[src/rtl/cpu_ctrl_pkg.sv]
// cpu_ctrl_pkg: shared encodings and constants for the cpu_run_ctrl run/debug controller.
package cpu_ctrl_pkg;

    typedef enum logic [2:0] {
        ST_IDLE   = 3'd0,
        ST_CRST   = 3'd1,
        ST_RUN    = 3'd2,
        ST_STEP   = 3'd3,
        ST_HALTED = 3'd4
    } run_state_t;

    typedef enum logic [1:0] {
        CAUSE_NONE    = 2'd0,
        CAUSE_USER    = 2'd1,
        CAUSE_BREAK   = 2'd2,
        CAUSE_TIMEOUT = 2'd3
    } halt_cause_t;

    localparam int TRACE_DEPTH = 8;
    localparam int TRACE_IDX_W = $clog2(TRACE_DEPTH);

    // Core-reset hold counter; wide enough for hold times up to 15 cycles.
    localparam int RST_CNT_W = 4;

endpackage

[src/rtl/pc_trace_buf.sv]
// pc_trace_buf: circular history of executed PCs with synchronous clear and
// combinational read, indexed backwards from the most recent entry.
module pc_trace_buf
    import cpu_ctrl_pkg::*;
#(
    parameter int PC_W = 16
) (
    input  logic                   clk,
    input  logic                   rst,
    input  logic                   clr,
    input  logic                   we,
    input  logic [PC_W-1:0]        wdata,
    input  logic [TRACE_IDX_W-1:0] rd_idx,
    output logic [PC_W-1:0]        rd_data
);

    logic [PC_W-1:0]        mem [TRACE_DEPTH];
    logic [TRACE_IDX_W-1:0] wptr;
    logic [TRACE_IDX_W-1:0] rptr;

    // NOTE: the buffer is small and must read back as zero after reset, so the
    // storage is reset like ordinary flops instead of being left to a RAM macro.
    always_ff @(posedge clk or posedge rst) begin
        if (rst) begin
            for (int i = 0; i < TRACE_DEPTH; i++) mem[i] <= '0;
            wptr <= '0;
        end else if (clr) begin
            for (int i = 0; i < TRACE_DEPTH; i++) mem[i] <= '0;
            wptr <= '0;
        end else if (we) begin
            mem[wptr] <= wdata;
            wptr      <= wptr + TRACE_IDX_W'(1);
        end
    end

    // Pointer arithmetic wraps naturally at the power-of-two depth.
    assign rptr    = wptr - TRACE_IDX_W'(1) - rd_idx;
    assign rd_data = mem[rptr];

endmodule

[src/rtl/cpu_run_ctrl.sv]
// cpu_run_ctrl: run/debug sequencer for the single-cycle 16-bit core.
// Define CPU_RUN_CTRL_TRACE_EN to build the 8-entry executed-PC trace buffer.
module cpu_run_ctrl
    import cpu_ctrl_pkg::*;
#(
    parameter int PC_W       = 16,
    parameter int CNT_W      = 32,
    parameter int RST_CYCLES = 2,
    parameter int MAX_CYCLES = 455
) (
    input  logic                   clk,
    input  logic                   rst,
    input  logic                   start,
    input  logic                   stop,
    input  logic                   step,
    input  logic                   abort,
    input  logic                   bp_en,
    input  logic [PC_W-1:0]        bp_addr,
    input  logic [PC_W-1:0]        pc,
    output logic                   core_en,
    output logic                   core_rst,
    output logic [2:0]             state,
    output logic [1:0]             halt_cause,
    output logic [CNT_W-1:0]       instr_cnt,
    input  logic [TRACE_IDX_W-1:0] trace_idx,
    output logic [PC_W-1:0]        trace_pc
);

    run_state_t           state_q;
    halt_cause_t          cause_q;
    logic [RST_CNT_W-1:0] rst_cnt;
    logic                 skip_bp;
    logic                 bp_hit;
    logic                 timeout_hit;
    logic [CNT_W-1:0]     cnt_inc;

    // skip_bp lets a resumed core execute the instruction it is parked on.
    assign bp_hit = bp_en && (pc == bp_addr) && !skip_bp;

    // NOTE: every output of a combinational block gets a default first, so no
    // path through the case can leave it unassigned and infer a latch.
    always_comb begin
        core_en = 1'b0;
        case (state_q)
            ST_RUN:  core_en = !bp_hit;
            ST_STEP: core_en = 1'b1;
            default: core_en = 1'b0;
        endcase
    end

    assign cnt_inc     = (&instr_cnt) ? instr_cnt : instr_cnt + CNT_W'(1);
    assign timeout_hit = (MAX_CYCLES != 0) && (cnt_inc == CNT_W'(MAX_CYCLES));

    // NOTE: state registers use non-blocking assignments so every flop samples
    // the pre-edge values regardless of statement order.
    always_ff @(posedge clk or posedge rst) begin
        if (rst) begin
            state_q   <= ST_IDLE;
            cause_q   <= CAUSE_NONE;
            core_rst  <= 1'b1;
            instr_cnt <= '0;
            rst_cnt   <= '0;
            skip_bp   <= 1'b0;
        end else if (abort) begin
            state_q  <= ST_IDLE;
            core_rst <= 1'b1;
            skip_bp  <= 1'b0;
        end else begin
            case (state_q)
                ST_IDLE: begin
                    if (start) begin
                        state_q   <= ST_CRST;
                        cause_q   <= CAUSE_NONE;
                        instr_cnt <= '0;
                        rst_cnt   <= RST_CNT_W'(RST_CYCLES);
                        skip_bp   <= 1'b0;
                    end
                end
                ST_CRST: begin
                    rst_cnt <= rst_cnt - RST_CNT_W'(1);
                    if (rst_cnt <= RST_CNT_W'(1)) begin
                        state_q  <= ST_RUN;
                        core_rst <= 1'b0;
                    end
                end
                ST_RUN: begin
                    if (core_en) begin
                        instr_cnt <= cnt_inc;
                        skip_bp   <= 1'b0;
                    end
                    // A user stop outranks a breakpoint seen in the same cycle.
                    if (stop) begin
                        state_q <= ST_HALTED;
                        cause_q <= CAUSE_USER;
                    end else if (!core_en) begin
                        state_q <= ST_HALTED;
                        cause_q <= CAUSE_BREAK;
                    end else if (timeout_hit) begin
                        state_q <= ST_HALTED;
                        cause_q <= CAUSE_TIMEOUT;
                    end
                end
                ST_STEP: begin
                    instr_cnt <= cnt_inc;
                    skip_bp   <= 1'b0;
                    state_q   <= ST_HALTED;
                end
                ST_HALTED: begin
                    if (step) begin
                        state_q <= ST_STEP;
                    end else if (start && (cause_q != CAUSE_TIMEOUT)) begin
                        state_q <= ST_RUN;
                        skip_bp <= 1'b1;
                    end
                end
                default: begin
                    state_q  <= ST_IDLE;
                    core_rst <= 1'b1;
                end
            endcase
        end
    end

    assign state      = state_q;
    assign halt_cause = cause_q;

`ifdef CPU_RUN_CTRL_TRACE_EN
    logic trace_clr;

    // Only a start taken from IDLE begins a fresh trace; resumes keep history.
    assign trace_clr = (state_q == ST_IDLE) && start && !abort;

    pc_trace_buf #(
        .PC_W (PC_W)
    ) u_trace (
        .clk     (clk),
        .rst     (rst),
        .clr     (trace_clr),
        .we      (core_en),
        .wdata   (pc),
        .rd_idx  (trace_idx),
        .rd_data (trace_pc)
    );
`else
    logic unused_trace_idx;

    assign unused_trace_idx = ^trace_idx;
    assign trace_pc         = '0;
`endif

endmodule

[config.mk]
export PLATFORM = ihp-sg13g2
export DESIGN_NAME = cpu_run_ctrl
export DESIGN_NICKNAME = d
export VERILOG_FILES = /design/src/rtl/cpu_ctrl_pkg.sv /design/src/rtl/pc_trace_buf.sv /design/src/rtl/cpu_run_ctrl.sv
export SDC_FILE = /design/constraint.sdc
export NUM_CORES = 1
export LEC_CHECK = 0
export BUFFER_PORTS_ARGS = -buffer_cell sg13g2_buf_2
export CAP_MARGIN = 10
export CORE_UTILIZATION = 48
export CTS_BUF_LIST = sg13g2_buf_8
export DETAILED_ROUTE_END_ITERATION = 12
export PLACE_DENSITY = 0.72
export SYNTH_ARGS = -nofsm -noshare
export SYNTH_HDL_FRONTEND = slang
export SYNTH_SLANG_ARGS = --single-unit
[constraint.sdc]
create_clock -name clk -period 2 [get_ports clk]
set_clock_uncertainty 0.2 [all_clocks]
set_input_delay 0.2 -clock clk [delete_from_list [all_inputs] [get_ports clk]]
set_output_delay 0.2 -clock clk [all_outputs]
set_load 0.01 [all_outputs]
# [After elaboration in Yosys (flattened, before gate mapping)]
# Cells that the tools add are included.
[totals] regBits=43 inputBits=42 out_inout_bits=55 wordCells=76
[classes] add_sub_neg=2 n_lt_le_gt_ge=1 eq_ne=18 muxes=30 bitwise=1 n_reduce_logical=18
[ops] op="2-to-1 mux 32 bit" n=3
[ops] op="case mux 32 bit (3 select lines)" n=1
[ops] op="adder 32 x 1 -> 32 bit, second input constant" n=1
[ops] op="equality test 32 x 9 -> 1 bit, second input constant" n=1
[ops] op="AND reduction 32 bit" n=1
[ops] op="2-to-1 mux 3 bit" n=8
[ops] op="equality test 16 bit" n=1
[ops] op="inequality test 3 bit, second input constant" n=5
[ops] op="case mux 3 bit (5 select lines)" n=1
[ops] op="AND reduction 4 bit" n=3
[ops] op="2-to-1 mux 2 bit" n=4
[ops] op="inequality test 4 bit, second input constant" n=2
[ops] op="case mux 4 bit (2 select lines)" n=1
[ops] op="2-to-1 mux 1 bit" n=7
[ops] op="equality test 3 x 2 -> 1 bit, second input constant" n=2
[ops] op="inequality test 2 bit, second input constant" n=3
[ops] op="inequality test 5 bit, second input constant" n=1
[ops] op="AND reduction 5 bit" n=1
[ops] op="nonzero test 5 bit" n=1
[ops] op="<= comparator 4 x 1 -> 1 bit, second input constant" n=1
[ops] op="2-to-1 mux 4 bit" n=1
[ops] op="case mux 1 bit (2 select lines)" n=2
[ops] op="case mux 1 bit (4 select lines)" n=1
[ops] op="case mux 2 bit (2 select lines)" n=1
[ops] op="other kinds (13)" n=17

# [Depth between registers and ports, before layout]
# Gate-level depths: netlist of the first run.
[logic_depth] word_depth=9 mapped_depth=10 depth_no_buf=7

# [Least setup slack after synthesis of the first run]
# No wires, ideal clock.
[synth_timing] path_kind="register to register" from="register instr_cnt[3]" to="register cause_q[1], in the netlist halt_cause[1]" setup_ps=128 arrival_ps=1421 required_ps=1672 path_slack_ps=251 path_stages_with_launch=8 path_buffers=0 synth_period_minus_slack_ps=1749 cell_sequence="dfrbpq_1 nand3_1 nor4_1 mux2_1 nor4_1 nand3_1 or4_1 a22oi_1"
[synth_between] elab_chain_cells=5 elab_cells_between_ends=6 cone_classes="add/sub: 1; eq/ne: 2; mux: 1; reduce/logical: 2"
[synth_lines] element="start: declaration" line="cpu_run_ctrl.sv:24" source="output logic [CNT_W-1:0] instr_cnt,"
[synth_lines] element="start signal: assignment" line="cpu_run_ctrl.sv:88" source="instr_cnt <= cnt_inc;"
[synth_lines] element="start signal: assignment" line="cpu_run_ctrl.sv:104" source="instr_cnt <= cnt_inc;"
[synth_lines] element="adder 32 x 1 -> 32 bit or AND reduction 32 bit (tied branches)" line="cpu_run_ctrl.sv:51" source="assign cnt_inc = (&instr_cnt) ? instr_cnt : instr_cnt + CNT_W'(1);"
[synth_lines] element="2-to-1 mux 32 bit *" line="cpu_run_ctrl.sv:51"
[synth_lines] element="equality test 32 x 9 -> 1 bit *" line="cpu_run_ctrl.sv:52" source="assign timeout_hit = (MAX_CYCLES != 0) && (cnt_inc == CNT_W'(MAX_CYCLES));"
[synth_lines] element="inequality test 4 bit (no line) *"
[synth_lines] element="AND reduction 4 bit (no line) *"
[synth_lines] element="end signal: assignment" line="cpu_run_ctrl.sv:59" source="cause_q <= CAUSE_NONE;"
[synth_lines] element="end signal: assignment" line="cpu_run_ctrl.sv:73" source="cause_q <= CAUSE_NONE;"
[synth_lines] element="end signal: assignment" line="cpu_run_ctrl.sv:94" source="cause_q <= CAUSE_USER;"
[synth_lines] element="end: declaration" line="cpu_run_ctrl.sv:30" source="halt_cause_t cause_q;"
# Every way passes the cells marked *; elsewhere a longest branch is shown, timed or not.
# A chain may end at the register's enable or synchronous reset.

# [Worst setup path in the final report of the first run]
[layout_timing] from="register instr_cnt[12]" to="register instr_cnt[29]"
[layout_between] elab_chain_cells=4 elab_cells_between_ends=5 cone_classes="add/sub: 1; mux: 3; reduce/logical: 1"
[layout_lines] element="adder 32 x 1 -> 32 bit or AND reduction 32 bit (tied branches)" line="cpu_run_ctrl.sv:51"
[layout_lines] element="2-to-1 mux 32 bit *" line="cpu_run_ctrl.sv:51"
[layout_lines] element="2-to-1 mux 32 bit" line="cpu_run_ctrl.sv:87" source="if (core_en) begin"
[layout_lines] element="case mux 32 bit (3 select lines) *" line="cpu_run_ctrl.sv:69" source="case (state_q)"
# Every way passes the cells marked *; elsewhere a longest branch is shown, timed or not. The select of a mux whose other input is x is not followed.

==> results of run 1 <==
-- how the worst min path moves through the flow --
stage,startpoint,to,depth (start not counted)
final,step,state[0]$_DFFE_PP0P_,3
after floorplan,abort,skip_bp$_DFFE_PP0P_,1
after CTS,stop,halt_cause[0]$_DFFE_PP0P_,3
after global routing,stop,halt_cause[0]$_DFFE_PP0P_,3
after global placement,rst_cnt[3]$_DFFE_PP0P_,rst_cnt[3]$_DFFE_PP0P_,2
after detailed placement,instr_cnt[26]$_DFFE_PP0P_,instr_cnt[26]$_DFFE_PP0P_,2
-- logic make-up after synthesis --
group | share of synthesized area (%)
other | 0.1309
DFF | 38.01
xor gates and xnor gates | 4.976
buffers and inverters | 7.202
and+or+nand+nor | 30.05
muxes | 1.309
AOI/OAI and AO/OA | 18.32
-- metrics by stage --
step	hold slack, ps	cell area [um^2]
floorplan	52.72	5652
detailed placement	99.38	6481
global placement	89.15	6481
CTS	57.62	6737
finish	70.26	6760
global route	59.67	6760
-- power groups by stage --
stage	Sequential (W)	Clock (W)	Combinational, W
finish	0.00136	0.000568	0.000664
global route	0.00137	0.000610	0.000742
CTS	0.00136	0.000575	0.000655
detailed placement	0.00137	0	0.000649
global placement	0.00137	0	0.000636
floorplan	0.00136	0	0.000450
-- Yosys cell counts, drive strengths merged (10+ instances only) --
cell and instances:
and2 12, o21ai 38, nand4 16, inv 25, a21oi 38, nand3 20
buf 33, and4 10, a21o 10, xnor2 13, a22oi 17, nor2 16
dfrbpq 43, nor4 11, nor3 14, and3 12, nand2 46
-- cell type report --
| cell class | instances | share of cell area, % |
|---|---|---|
| multi-input combinational | 304 | 45.17 |
| inverter | 25 | 2.013 |
| sequential | 43 | 31.16 |
| timing repair buffer | 131 | 16.40 |
| clock buffer | 9 | 3.140 |
| clock inverter | 5 | 0.4026 |
| tie | 16 | 1.718 |
-- routing by layer --
metal   vias to the layer above  part of all wire [%]
Metal1                     1704                     -
Metal2                     1521                    54
Metal3                       97                    43
Metal4                        0                   3.7
Metal5                        -                     0
-- repair_timing --
item,in CTS,in global routing
hold buffers,1,0
setup buffers,0,0
gates resized for setup,0,3
endpoints found under the setup margin,0,5
hold endpoints to repair,1,0
-- flip-flops by register name (all words and copies together) (netlist names) --
name        cells
instr_cnt      32
rst_cnt         4
state           3
halt_cause      2
core_rst        1
skip_bp         1
-- worst min-delay path, delay by kind of cell --
kind	cells	cell delay [ps]
AO/OA/AOI/OAI	2	140
buffers and inverters	1	70
==> results.toml, run 1 <==
[flow_run]
maxCapViolations = 0

[cts]
cts_made_buffers = 9
cts_sinks = 43
cts_buffer_depth = 2
ctsHtreeMaxLevel = 3
cts_tree = "built"
clock_latency_ps = 180
path_clk_slew_ps = 30
cts_root_buf = "buf_8"

[timing]
worst_slack_ps = 127.0
max_freq_mhz = 533.9
max-slew-margin-rel_pct = 87.69
hold_violations = 0
finalCriticalPeriod_ps = 1873
setup_violations = 0
slew_viol_final = 0
drv_fanout = 0
tns_ps = 0
worstMarginPinSlew_ps = 308.7
final.period_utilization_pct = 93.65
rsz0062_at_grt = "no"

[worst_setup_path]
crit_path_end = "instr_cnt[29]$_DFFE_PP0P_"
start_kind = "register"
crit_slowest_cell = "and4_1"
rr_worst_depth = 8
path_max_fanout = 7
regToRegStartpoint = "instr_cnt[12]$_DFFE_PP0P_"
cp_cell_sequence = "buf_1 > and4_1 > and4_1 > and3_1 > and4_1 > and2_1 > mux2_1 > and2_1"
cp_top_family = "simple AND/OR/NAND/NOR gates"
slowest_delay_ps = 270
worst-path-stages = 8
reg2reg_slack_ps = 130
reg2reg_to = "instr_cnt[29]$_DFFE_PP0P_"
worstSetupPathType = "register to register"
crit_top_cell = "and4_1"
end_kind = "register"
startpoint = "instr_cnt[12]$_DFFE_PP0P_"
path_buf_inv = 1
crit_arrival_ps = 1730
critPathRequiredTime_ps = 1860

[yosys]
synth.avg_cell_area_um2 = 13.65
synth.top_cells.by_area = "dfrbpq_1 38%, a21oi_1 6.2%, o21ai_1 6.2%"
syn_inst = 406
seq_area_frac_synth_pct = 38.01
ys_types = 29
ys_seq_elements = 43
synth-main-ff-cell = "dfrbpq_1"
netlist_area_um2 = 5543
yosysWarningCount = 1
synth_top_cell_by_area = "dfrbpq_1"
yosysTopAreaCellShare_pct = 38.01

[global_route]
grt-ovfl-total = 0
use_metal4_pct = 0
grt_pass1_vias = 3237
metal2_usage_pct = 22.64
grt.metal3_usage_pct = 13.15
busiest_layer = "Metal2"
antenna_found_initial = 0
grt_max_degree = 9
grt_usage_pct = 8.677
grt_first_pass_wirelength_mm = 20.01

[cells_and_area]
seqCellArea_um2 = 2107
fin_cells = 533
fill_cells = 653
finalNetCount = 572
layout-drive-gt1-share_pct = 17.82
multi_input_area_um2 = 3054
post-route-util_pct = 59.67
area_growth_pct = 21.96
final_cell_mix = "82 x buf_2, 48 x buf_1, 46 x nand2_1"
antennaDiodeCount = 0
layout_commonest_cell = "buf_2"

[drt]
first_pass_iters = 6
dr_wl_metal4_um = 481
drc_errors = 0
num_vias = 3322
routed-wl-metal3_mm = 5.544
wl_metal2_mm = 6.952
ant_nets = 0
viasPerCell = 6.233
wire_per_inst_um = 24.35
initialDrtViolationCount = 313
wl_mm = 12.98

[power]
intPower_w = 0.001894
power_w = 0.002591
clkPwrFrac_pct = 21.9
p_seq_share_pct = 52.4
leakage_nw = 315.0
p_comb_share_pct = 25.6
power_density_nw_per_um2 = 383.2
vdd_drop_max_mv = 4.833
power_switching_w = 0.0006969
p_sw_share_pct = 26.90

[floorplan]
n_tap_cell = 0
die_h_um = 142.5
core-area_um2 = 11330
initial_utilization_pct = 48.93
ios = 97
chipWidth_um = 142.5
rows = 28
dieArea_um2 = 20290

[place]
place_ws_ps = 82.49
gp_congestion = 0.5018
dp_cells = 518
hpwl_mm = 10.51
numPortBuffers = 77

[status]
status = "complete, no violations"

[hold_path]
worstHoldPathType = "primary input to register"
No activity file was read; power rests on OpenSTA's default activity.
==> inputs of run 2 (changes only) <==
==> constraint.sdc (replaced) <==
create_clock -name clk -period 2 [get_ports clk]
set_clock_uncertainty 0.2 [all_clocks]
set_input_delay 0.1 -clock clk [delete_from_list [all_inputs] [get_ports clk]]
set_output_delay 0.1 -clock clk [all_outputs]
set_load 0.01 [all_outputs]
==> run 2 against run 1 <==
Effect of this change: total power rose by 0.50%; wire length rose by 4.0%; sequential power barely moved; flip-flop and latch count did not move; critical path depth fell by 1; fmax fell by 1.7%; worst setup slack got worse by 33 ps; sequential share of layout area fell by 0.19 points; utilization rose by 0.37 points; largest cell class unchanged; highest routed layer unchanged.
==> results.toml, run 2 (synthesis gave the netlist of run 1 again) <==
[cells_and_area]
top_register = "instr_cnt"
layout_commonest_cell = "buf_2"
area_growth_pct = 22.72
antennaDiodeCount = 0
largest_register_ffs = 32
fin_cells = 536
layout-drive-gt1-share_pct = 17.72
final_cell_mix = "81 x buf_2, 49 x buf_1, 46 x nand2_1"
finalNetCount = 575
fill_cells = 654
post-route-util_pct = 60.04

[timing]
tns_ps = 0
slew_viol_final = 0
max-slew-margin-rel_pct = 88.34
finalCriticalPeriod_ps = 1906
worstMarginPinSlew_ps = 292.3
setup_violations = 0
max_freq_mhz = 524.7
hold_violations = 0
hold_slack_ps = 30.21
final.period_utilization_pct = 95.29
drv_fanout = 0

[drt]
wl_metal2_mm = 7.428
wl_mm = 13.50
highest_layer = "Metal4"
initialDrtViolationCount = 312
drc_errors = 0
num_vias = 3305
wire_per_inst_um = 25.19
ant_nets = 0
dr_wl_metal4_um = 445
routed-wl-metal3_mm = 5.627
viasPerCell = 6.166
first_pass_iters = 4

[status]
status = "complete, no violations"

[worst_setup_path]
end_kind = "register"
worstSetupPathType = "register to register"
slowest_delay_ps = 300
crit_top_cell = "nand4_1"
reg2reg_slack_ps = 90
cp_cell_sequence = "nand4_1 > nor4_2 > nand4_1 > a221oi_1 > and4_1 > nor3_1 > a21o_1"
critPathRequiredTime_ps = 1860
path_buf_inv = 0
crit_slowest_cell = "nor4_2"
cp_top_family = "simple AND/OR/NAND/NOR gates"
start_kind = "register"
path_max_fanout = 6
crit_arrival_ps = 1770

[cts]
cts_made_buffers = 9
clock_latency_ps = 170
cts_buffer_depth = 2
path_clk_slew_ps = 30
cts_root_buf = "buf_8"
cts_sinks = 43
ctsHtreeMaxLevel = 3
cts_tree = "built"

[floorplan]
dieArea_um2 = 20290
rows = 28
core-area_um2 = 11330
die_h_um = 142.5
ios = 97
initial_utilization_pct = 48.93
n_tap_cell = 0
chipWidth_um = 142.5

[place]
hpwl_mm = 10.83
numPortBuffers = 77
dp_cells = 517
gp_congestion = 0.4998

[power]
power_w = 0.002604
vdd_drop_max_mv = 6.497
power_density_nw_per_um2 = 382.8
leakage_nw = 310.1

[global_route]
grt_pass1_vias = 3267
grt_max_degree = 9
antenna_found_initial = 0
grt_usage_pct = 9.040
grt_first_pass_wirelength_mm = 21.10
grt-ovfl-total = 0

[hold_path]
worstHoldPathType = "primary input to async pin"

[flow_run]
maxCapViolations = 0
run 2: repair_timing:
item	CTS	global route
setup endpoints to repair	0	7
endpoints found under the hold margin	6	0
hold buffers	3	0
setup buffers	0	2
resized for setup	0	3
run 2: cell type report:
cell class	instances	area [um^2]	share of cell area, %
Clock buffer	9	212.3	3.121
Multi-Input combinational cell	304	3050	44.84
Clock inverter	5	27.22	0.4001
Sequential cell	43	2107	30.97
Inverter	25	136.1	2.001
Timing Repair Buffer	134	1154	16.96
Tie cell	16	116.1	1.707
run 2: worst reg2reg max path, stage delays in order, from the launching register on:
cell and delay (ps):
dfrbpq_1 220, nand4_1 270, nor4_2 300, nand4_1 210, a221oi_1 200, and4_1 210, nor3_1 70, a21o_1 120
run 2: worst paths after layout:
path,from,end,cells past startpoint
min reg2reg,instr_cnt[18]$_DFFE_PP0P_,instr_cnt[18]$_DFFE_PP0P_,2
max,instr_cnt[4]$_DFFE_PP0P_,state[1]$_DFFE_PP0P_,7
max in group asynchronous,rst,instr_cnt[7]$_DFFE_PP0P_,4
min in group clk,start,state[2]$_DFFE_PP0P_,4
min,rst,instr_cnt[13]$_DFFE_PP0P_,2
max reg2reg,instr_cnt[4]$_DFFE_PP0P_,state[1]$_DFFE_PP0P_,7
run 2: through the flow:
stage / setup slack (ps) / instance area (um^2)
2_1_floorplan: 251.1 / 5652
3_3_place_gp: 120.0 / 6472
3_5_place_dp: 88.67 / 6472
4_1_cts: 75.06 / 6760
5_1_grt: -20.18 / 6802
6_report: 94.14 / 6802
run 2: routing by layer:
layer | GRT usage, % | vias up
Metal5 | 0 | -
Metal4 | 0.1153 | 0
Metal3 | 13.73 | 81
Metal2 | 23.42 | 1509
Metal1 | - | 1715
run 2: where the power goes:
part	switching [W]	internal [W]	total [W]
Clock	0.000238	0.000338	0.000576
Sequential	0.0000632	0.00130	0.00136
Combinational	0.000410	0.000258	0.000668
Total	0.000711	0.00189	0.00260
==> inputs of run 3 (changes only) <==
- BUFFER_PORTS_ARGS: -buffer_cell sg13g2_buf_2 -> -buffer_cell sg13g2_buf_1
- CORE_UTILIZATION: 48 -> 50
- PLACE_DENSITY: 0.72 -> 0.75
==> run 3 against run 2 <==
Effect of this change: die area fell by 3.0%; via count fell by 0.51%; sequential power barely moved; critical endpoint is now halt_cause[1]$_DFFE_PP0P_; critical path type unchanged.
==> results.toml, run 3 (synthesis gave the netlist of run 1 again) <==
[status]
status = "complete, no violations"

[floorplan]
ios = 97
core-area_um2 = 10680
initial_utilization_pct = 51.90
chipWidth_um = 140.3
dieArea_um2 = 19680
rows = 27
die_h_um = 140.3
n_tap_cell = 0

[timing]
slew_viol_final = 0
max-slew-margin-rel_pct = 86.93
rsz0062_at_grt = "yes"
finalCriticalPeriod_ps = 1874
setup_violations = 0
drv_fanout = 0
worstMarginPinSlew_ps = 327.8
final.period_utilization_pct = 93.68
tns_ps = 0
max_freq_mhz = 533.7
hold_violations = 0

[worst_setup_path]
regToRegStartpoint = "instr_cnt[11]$_DFFE_PP0P_"
reg2reg_to = "halt_cause[1]$_DFFE_PP0P_"
start_kind = "register"
startpoint = "instr_cnt[11]$_DFFE_PP0P_"
reg2reg_slack_ps = 130
worstSetupPathType = "register to register"
critPathRequiredTime_ps = 1850
rr_worst_depth = 7
end_kind = "register"
path_max_fanout = 7
crit_arrival_ps = 1720

[drt]
num_vias = 3288
wl_mm = 13.01
wire_per_inst_um = 24.36
dr_wl_metal4_um = 565
ant_nets = 0
initialDrtViolationCount = 341
drc_errors = 0
routed-wl-metal3_mm = 5.421
first_pass_iters = 4
wl_metal2_mm = 7.023
viasPerCell = 6.157

[cts]
cts_root_buf = "buf_8"
cts_made_buffers = 9
path_clk_slew_ps = 30
cts_tree = "built"
cts_sinks = 43
cts_buffer_depth = 2
clock_latency_ps = 170
ctsHtreeMaxLevel = 3

[power]
power_w = 0.002568
vdd_drop_max_mv = 3.622
leakage_nw = 280.6
power_density_nw_per_um2 = 387.8

[flow_run]
maxCapViolations = 0

[global_route]
grt_pass1_vias = 3343
grt_max_degree = 9
grt-ovfl-total = 0
grt_usage_pct = 9.156
grt_first_pass_wirelength_mm = 20.90
antenna_found_initial = 0

[cells_and_area]
final_cell_mix = "128 x buf_1, 46 x nand2_1, 43 x dfrbpq_1"
area_growth_pct = 19.48
design_area_um2 = 6623
layout_commonest_cell = "buf_1"
largest_register_ffs = 32
post-route-util_pct = 62.01
finalNetCount = 573
layout-drive-gt1-share_pct = 2.247
fill_cells = 587
antennaDiodeCount = 0
top_register = "instr_cnt"

[place]
numPortBuffers = 77
hpwl_mm = 10.49
postPlaceCellArea_um2 = 6312
gp_congestion = 0.5127

[hold_path]
worstHoldPathType = "primary input to async pin"
## run 3: changes by cell type in the layout (fill, tap and decap cells not counted)
cell	delta
buf_4	-1
nor4_2	-1
and4_2	-1
buf_1	+79
nor4_1	+1
and4_1	+1
buf_2	-80
## run 3: cell type report
class / instances / area, um^2 / share of cell area [%]
clock buffers: 9 / 212.3 / 3.205
clock inverters: 5 / 27.22 / 0.4110
inverters: 25 / 136.1 / 2.055
multi-input cells: 304 / 3037 / 45.86
flip-flops and latches: 43 / 2107 / 31.81
tie cells: 16 / 116.1 / 1.753
repair buffers: 132 / 987.0 / 14.90
## run 3: where the power goes
group / internal [W] / switching (W)
combinational: 0.000235 / 0.000400
clock: 0.000338 / 0.000236
sequential: 0.00130 / 0.0000632
## run 3: through the flow
step | std cells | hold slack (ps) | setup WS, ps
after floorplan | 421 | -47.28 | 251.1
after global placement | 515 | 88.21 | 158.5
after detailed placement | 515 | 94.27 | 129.2
after CTS | 532 | 82.73 | 83.51
after global routing | 534 | 121.2 | -20.34
final | 534 | 87.93 | 126.4
## run 3: worst max path at each step
stage	slack (ps)	endpoint	depth (start not counted)
floorplan	250	halt_cause[1]$_DFFE_PP0P_	7
global placement	160	state[1]$_DFFE_PP0P_	7
detailed placement	130	halt_cause[1]$_DFFE_PP0P_	7
CTS	80	halt_cause[1]$_DFFE_PP0P_	7
global route	-20	state[1]$_DFFE_PP0P_	9
finish	130	halt_cause[1]$_DFFE_PP0P_	7
## run 3: what timing repair did
| item | 4_1_cts | 5_1_grt |
|---|---|---|
| hold buffers | 3 | 0 |
| resized for setup | 0 | 1 |
| setup buffers | 0 | 2 |
| endpoints found under the hold margin | 5 | 0 |
| setup endpoints to repair | 0 | 4 |
## run 3: per-layer routing
layer	part of all wire (%)	vias to the layer above	global-route usage, %
Metal1	-	1702	-
Metal2	54	1476	24.19
Metal3	42	110	13.59
Metal4	4.3	0	0.1420
Metal5	0	-	0
## run 3: critical path: stages, from the launching register on
cell and delay (ps):
dfrbpq_1 240, nand4_1 170, nor4_1 280, mux2_1 230, nor4_1 220, nand3_1 120, or4_1 220, a22oi_1 70
